===== config.mk =====
export PLATFORM = ihp-sg13g2
export DESIGN_NAME = fetch_unit
export DESIGN_NICKNAME = d
export VERILOG_FILES = /design/src/rtl/fetch_pkg.sv /design/src/rtl/fetch_fsm.sv /design/src/rtl/fetch_unit.sv
export SDC_FILE = /design/constraint.sdc
export NUM_CORES = 1
export LEC_CHECK = 0
export BUFFER_PORTS_ARGS = -buffer_cell sg13g2_buf_2
export CAP_MARGIN = 0
export CORE_AREA = 20 20 84 150
export CTS_CLUSTER_DIAMETER = 100
export DETAILED_ROUTE_END_ITERATION = 7
export DIE_AREA = 0 0 104 170
export SLEW_MARGIN = 20
export SYNTH_ARGS = -nofsm -noshare
export SYNTH_HDL_FRONTEND = slang
export SYNTH_SLANG_ARGS = --single-unit
export TNS_END_PERCENT = 100

===== constraint.sdc =====
create_clock -name clk -period 1.3 [get_ports clk]
set_clock_uncertainty 0.1 [all_clocks]
set_input_delay 0.065 -clock clk [delete_from_list [all_inputs] [get_ports clk]]
set_output_delay 0.065 -clock clk [all_outputs]
set_load 0.03 [all_outputs]

===== src/rtl/fetch_pkg.sv =====
// rtl/fetch_pkg.sv - fetch unit state encoding and default width constants
package fetch_pkg;

  localparam int DEF_DATA_W = 8;
  localparam int DEF_OPC_W  = 5;
  localparam int DEF_ADDR_W = 8;

  typedef enum logic [1:0] {
    ST_IDLE = 2'd0,
    ST_WAIT = 2'd1,
    ST_DONE = 2'd2
  } fetch_state_e;

endpackage


===== src/rtl/fetch_fsm.sv =====
// rtl/fetch_fsm.sv - fetch sequencer IDLE/WAIT/DONE; FETCH_TIMEOUT_EN adds the ack watchdog and fetch_err
module fetch_fsm
  import fetch_pkg::*;
`ifdef FETCH_TIMEOUT_EN
#(
  parameter int TIMEOUT_CYC = 15
)
`endif
(
  input  logic clk,
  input  logic rst,
  input  logic sclr,
  input  logic fetch_start,
  input  logic pc_ld,
  input  logic mem_ack,
  output logic start_fetch,
  output logic ack_take,
  output logic idle,
  output logic mem_req,
  output logic fetch_busy,
  output logic fetch_done
`ifdef FETCH_TIMEOUT_EN
  ,
  output logic fetch_err
`endif
);

  fetch_state_e state_q, state_d;
  logic         timeout;

`ifdef FETCH_TIMEOUT_EN
  localparam int CNT_W = $clog2(TIMEOUT_CYC + 1);

  logic [CNT_W-1:0] cnt_q, cnt_d;
  logic             err_q, err_d;

  // Counter idles at zero, so it is already cleared on every entry to WAIT.
  always_comb begin
    cnt_d   = '0;
    timeout = 1'b0;
    if (state_q == ST_WAIT) begin
      cnt_d   = cnt_q + 1'b1;
      timeout = !mem_ack && (cnt_q == CNT_W'(TIMEOUT_CYC - 1));
    end
    err_d = timeout;
  end

  always_ff @(posedge clk) begin
    if (!rst || sclr) begin
      cnt_q <= '0;
      err_q <= 1'b0;
    end else begin
      cnt_q <= cnt_d;
      err_q <= err_d;
    end
  end

  assign fetch_err = err_q;
`else
  assign timeout = 1'b0;
`endif

  always_ff @(posedge clk) begin
    if (!rst || sclr) begin
      state_q <= ST_IDLE;
    end else begin
      state_q <= state_d;
    end
  end

  always_comb begin
    state_d = state_q;
    case (state_q)
      ST_IDLE: if (fetch_start && !pc_ld) state_d = ST_WAIT;
      ST_WAIT: begin
        if (mem_ack) begin
          state_d = ST_DONE;
        end else if (timeout) begin
          state_d = ST_IDLE;
        end
      end
      ST_DONE: state_d = ST_IDLE;
      default: state_d = ST_IDLE;
    endcase
  end

  always_comb begin
    idle        = (state_q == ST_IDLE);
    mem_req     = (state_q == ST_WAIT);
    fetch_busy  = (state_q != ST_IDLE);
    fetch_done  = (state_q == ST_DONE);
    start_fetch = idle && fetch_start && !pc_ld;
    ack_take    = mem_req && mem_ack;
  end

endmodule


===== src/rtl/fetch_unit.sv =====
// rtl/fetch_unit.sv - MAR/IR/PC datapath with autonomous fetch; FETCH_TIMEOUT_EN enables the ack watchdog
module fetch_unit
  import fetch_pkg::*;
#(
  parameter int                DATA_W   = DEF_DATA_W,
  parameter int                OPC_W    = DEF_OPC_W,
  parameter int                ADDR_W   = DEF_ADDR_W,
  parameter logic [ADDR_W-1:0] PC_RESET = '0
`ifdef FETCH_TIMEOUT_EN
  ,
  parameter int                TIMEOUT_CYC = 15
`endif
) (
  input  logic                    clk,
  input  logic                    rst,
  input  logic                    sclr,
  input  logic [DATA_W-1:0]       BUS_c,
  input  logic                    ir_en,
  input  logic                    mar_en,
  input  logic                    pc_ld,
  input  logic                    fetch_start,
  input  logic [DATA_W-1:0]       mem_rdata,
  input  logic                    mem_ack,
  output logic                    mem_req,
  output logic [ADDR_W-1:0]       q_addressBus,
  output logic [OPC_W-1:0]        q_controlUnit,
  output logic [DATA_W-OPC_W-1:0] q_operand,
  output logic [ADDR_W-1:0]       q_pc,
  output logic                    fetch_busy,
  output logic                    fetch_done
`ifdef FETCH_TIMEOUT_EN
  ,
  output logic                    fetch_err
`endif
);

  logic [ADDR_W-1:0] mar_q, mar_d;
  logic [DATA_W-1:0] ir_q, ir_d;
  logic [ADDR_W-1:0] pc_q, pc_d;
  logic              start_fetch, ack_take, idle;

`ifdef FETCH_TIMEOUT_EN
  fetch_fsm #(
    .TIMEOUT_CYC (TIMEOUT_CYC)
  ) u_fsm (
`else
  fetch_fsm u_fsm (
`endif
    .clk         (clk),
    .rst         (rst),
    .sclr        (sclr),
    .fetch_start (fetch_start),
    .pc_ld       (pc_ld),
    .mem_ack     (mem_ack),
    .start_fetch (start_fetch),
    .ack_take    (ack_take),
    .idle        (idle),
    .mem_req     (mem_req),
    .fetch_busy  (fetch_busy),
    .fetch_done  (fetch_done)
`ifdef FETCH_TIMEOUT_EN
    ,
    .fetch_err   (fetch_err)
`endif
  );

  // Bus loads only land in IDLE; a won fetch_start overrides mar_en.
  always_comb begin
    mar_d = mar_q;
    ir_d  = ir_q;
    pc_d  = pc_q;
    if (idle) begin
      if (pc_ld) begin
        pc_d = BUS_c[ADDR_W-1:0];
      end
      if (start_fetch) begin
        mar_d = pc_q;
      end else if (mar_en) begin
        mar_d = BUS_c[ADDR_W-1:0];
      end
      if (ir_en) begin
        ir_d = BUS_c;
      end
    end
    if (ack_take) begin
      ir_d = mem_rdata;
      pc_d = pc_q + 1'b1;
    end
  end

  always_ff @(posedge clk) begin
    if (!rst || sclr) begin
      mar_q <= '0;
      ir_q  <= '0;
      pc_q  <= PC_RESET;
    end else begin
      mar_q <= mar_d;
      ir_q  <= ir_d;
      pc_q  <= pc_d;
    end
  end

  assign q_addressBus  = mar_q;
  assign q_pc          = pc_q;
  assign q_controlUnit = ir_q[DATA_W-1 -: OPC_W];
  assign q_operand     = ir_q[DATA_W-OPC_W-1:0];

endmodule

==> results.json <==
{
  "status": "finished, violations left",
  "failed_checks": "negative hold slack",
  "drive_gt1_share_pct": 22.8,
  "htree_num_levels": 2,
  "metal2_length_mm": 4.31,
  "path_cells": "nand3b_1 > buf_1 > mux2_1 > nor2_1 > nor3_1",
  "synth_area_per_cell_um2": 15.8,
  "synth_top_area_share_pct": 44.9,
  "final_core_util_pct": 45.5,
  "drt_iter0_drc": 94,
  "core_um2": 7960,
  "period_minus_slack_ns": 1.16,
  "startpoint_type": "flip-flop",
  "rsz0062_at_grt": "false",
  "endpoint": "ir_q[6]",
  "grt_pass1_wl_mm": 10.7,
  "synth_warnings": 1,
  "worst-slew-pin-transition_ns": 0.224,
  "drv_fanout": 0,
  "ys_ff_latch": 26,
  "place.gp.congestion": 0.492,
  "clk_latency_ns": 0.20,
  "grt_overflow_total": 0,
  "rows": 33,
  "firstDrtPassIters": 6,
  "worstReg2RegEnd": "ir_q[6]",
  "grt_use_total_pct": 5.73,
  "yosysTopAreaCell": "dfrbpq_1",
  "vdd_drop_max_uv": 2780,
  "yosysUniqueCellTypes": 29,
  "cts_root_buf": "buf_4",
  "ios": 51,
  "tritoncts": "built",
  "rr_worst_depth": 5,
  "grt_antenna_before_repair": 0,
  "cts_buffer_depth": 2,
  "grt_max_degree": 9,
  "cp_slowest_cell": "dfrbpq_1",
  "power.total_uw": 1680,
  "hold_viol": 2,
  "synth_cells": 180,
  "fmax_mhz": 860,
  "drv_cap": 0,
  "hpwlAfterDp_mm": 5.83,
  "worstHoldPathType": "in2reg",
  "vias": 1597,
  "cts_sinks": 26,
  "fin_setup_tns_ns": 0,
  "grt_pass1_vias": 1568,
  "ant_nets": 0,
  "taps": 0,
  "crit_path_end_kind": "flip-flop",
  "slew_viol_final": 0,
  "required_ns": 1.26,
  "arrival_ns": 1.12,
  "finalCritPeriodShare_pct": 89.5,
  "p_per_area_nw_per_um2": 462,
  "finalSetupViolations": 0,
  "clk_pin_slew_ns": 0.06,
  "fp.dieW_um": 104,
  "n_antenna_cell": 0,
  "slowest_delay_ns": 0.28,
  "fillerInstances": 522,
  "routed_via_density": 5.87,
  "cts_buffers": 5,
  "final_net_count": 296,
  "metal3_length_mm": 2.60,
  "timing.rr.start": "u_fsm.state_q[0]",
  "io_buffers": 50,
  "crit_start": "u_fsm.state_q[0]",
  "route.metal4.wl_um": 203,
  "syn_to_final_growth_pct": 27.7,
  "drc_errors": 0,
  "holdWs_ns": -0.00262,
  "die-area_um2": 17700,
  "maxSlewHeadroom_pct": 91.1,
  "drt-total-wl_mm": 7.11,
  "crit_type": "reg2reg",
  "wl_per_cell_um": 26.1,
  "cts_setup_buffers": 0,
  "start_util_pct": 35.6,
  "dieHeight_um": 170,
  "worst-path-max-fanout": 8,
  "ys_seq_area_share_pct": 44.9,
  "cts_resized": 0,
  "yosys-top-cells-area": "dfrbpq_1 45%, mux2_1 6.4%, a21oi_1 6.1%",
  "r2r_slack_ns": 0.14,
  "leakage_uw": 0.280,
  "syn_area_um2": 2840
}
layout make-up:
| type | count | area, um2 | area share, % |
|---|---|---|---|
| clock inverter | 2 | 10.9 | 0.300 |
| inverter | 8 | 43.5 | 1.20 |
| sequential | 26 | 1270 | 35.1 |
| multi-input combinational | 133 | 1360 | 37.6 |
| tie | 26 | 189 | 5.21 |
| timing repair buffer | 72 | 671 | 18.5 |
| clock buffer | 5 | 72.6 | 2.00 |
cells in the final DEF (no fill, tap or decap), drive strengths merged:
master / instances
and4: 1
mux2: 10
nand2: 12
a21o: 4
dlygate4sd3: 6
nor2b: 4
nand2b: 6
xnor2: 2
buf: 71
a221oi: 3
nor2: 23
nand3b: 7
dfrbpq: 26
and2: 2
nor3: 9
tiehi: 26
nand4: 3
a21oi: 21
nor4: 1
inv: 10
a22oi: 12
nand3: 2
o21ai: 9
and3: 2
state kept, by name, summed over array words and instances, names as in the netlist:
signal / flops
ir_q: 8
q_addressBus: 8
q_pc: 8
u_fsm.state_q: 2
layer usage:
metal | track usage, % | up-vias | part of all wire, %
Metal1 | - | 813 | -
Metal2 | 17.1 | 739 | 61
Metal3 | 7.09 | 45 | 37
Metal4 | 0.111 | 0 | 2.9
Metal5 | 0 | - | 0
cells in the mapped netlist:
library cell and count:
dfrbpq_1 26, nor2_1 21, a21oi_1 19, a22oi_1 12, nand2_1 12, mux2_1 10, nor3_1 9, o21ai_1 9
inv_1 8, nand3b_1 7, nand2b_1 6, buf_1 5, a21o_1 4, a221oi_1 3, buf_2 3, buf_8 3
nand4_1 3, nor2b_1 3, a21oi_2 2, and2_1 2, and3_1 2, nand3_1 2, nor2_2 2, xnor2_1 2
and4_1 1, buf_4 1, nor2b_2 1, nor4_1 1, tiehi 1
critical path: cells and delay by family (launching register included):
| family | cells | cell delay, ns |
|---|---|---|
| DFF | 1 | 0.28 |
| muxes | 1 | 0.18 |
| buffers and inverters | 1 | 0.20 |
| and+or+nand+nor | 3 | 0.27 |
worst min-delay path by stage:
stage / start / to / slack, ns / depth (start not counted)
2_1_floorplan: BUS_c[2] / q_pc[2] / 0.08 / 2
3_3_place_gp: BUS_c[2] / q_pc[2] / 0.19 / 3
3_5_place_dp: BUS_c[2] / q_pc[2] / 0.19 / 3
4_1_cts: rst / q_addressBus[2] / 0.001 / 3
5_1_grt: rst / q_addressBus[2] / 0.01 / 3
6_report: rst / q_pc[0] / -0.003 / 3
cells by family (layout without fill, tap and decap cells):
| kind of cell | count (synthesis) | in the layout | synth area share, % |
|---|---|---|---|
| compound gates | 49 | 49 | 17.9 |
| xor+xnor | 2 | 2 | 1.02 |
| buf+inv | 20 | 87 | 6.78 |
| flops | 26 | 26 | 44.9 |
| mux | 10 | 10 | 6.39 |
| other cells | 1 | 26 | 0.256 |
| simple gates | 72 | 72 | 22.8 |
through the flow:
stage               cells  worst slack [ns]  instance area, um2
finish                272             0.137                3630
global route          272            0.0526                3630
detailed placement    259             0.159                3440
floorplan             205             0.191                3020
global placement      259             0.184                3440
CTS                   271             0.132                3610
where the power goes:
part	total (uW)	internal [uW]	switching [uW]
Combinational	213	88.6	125
Clock	335	147	188
Sequential	1130	1110	15.5
repair_timing:
item                                   in CTS  in global routing
hold buffers                                5                  1
endpoints found under the hold margin       5                  1
setup endpoints to repair                   0                  0
No activity file was read; power rests on OpenSTA's default activity.
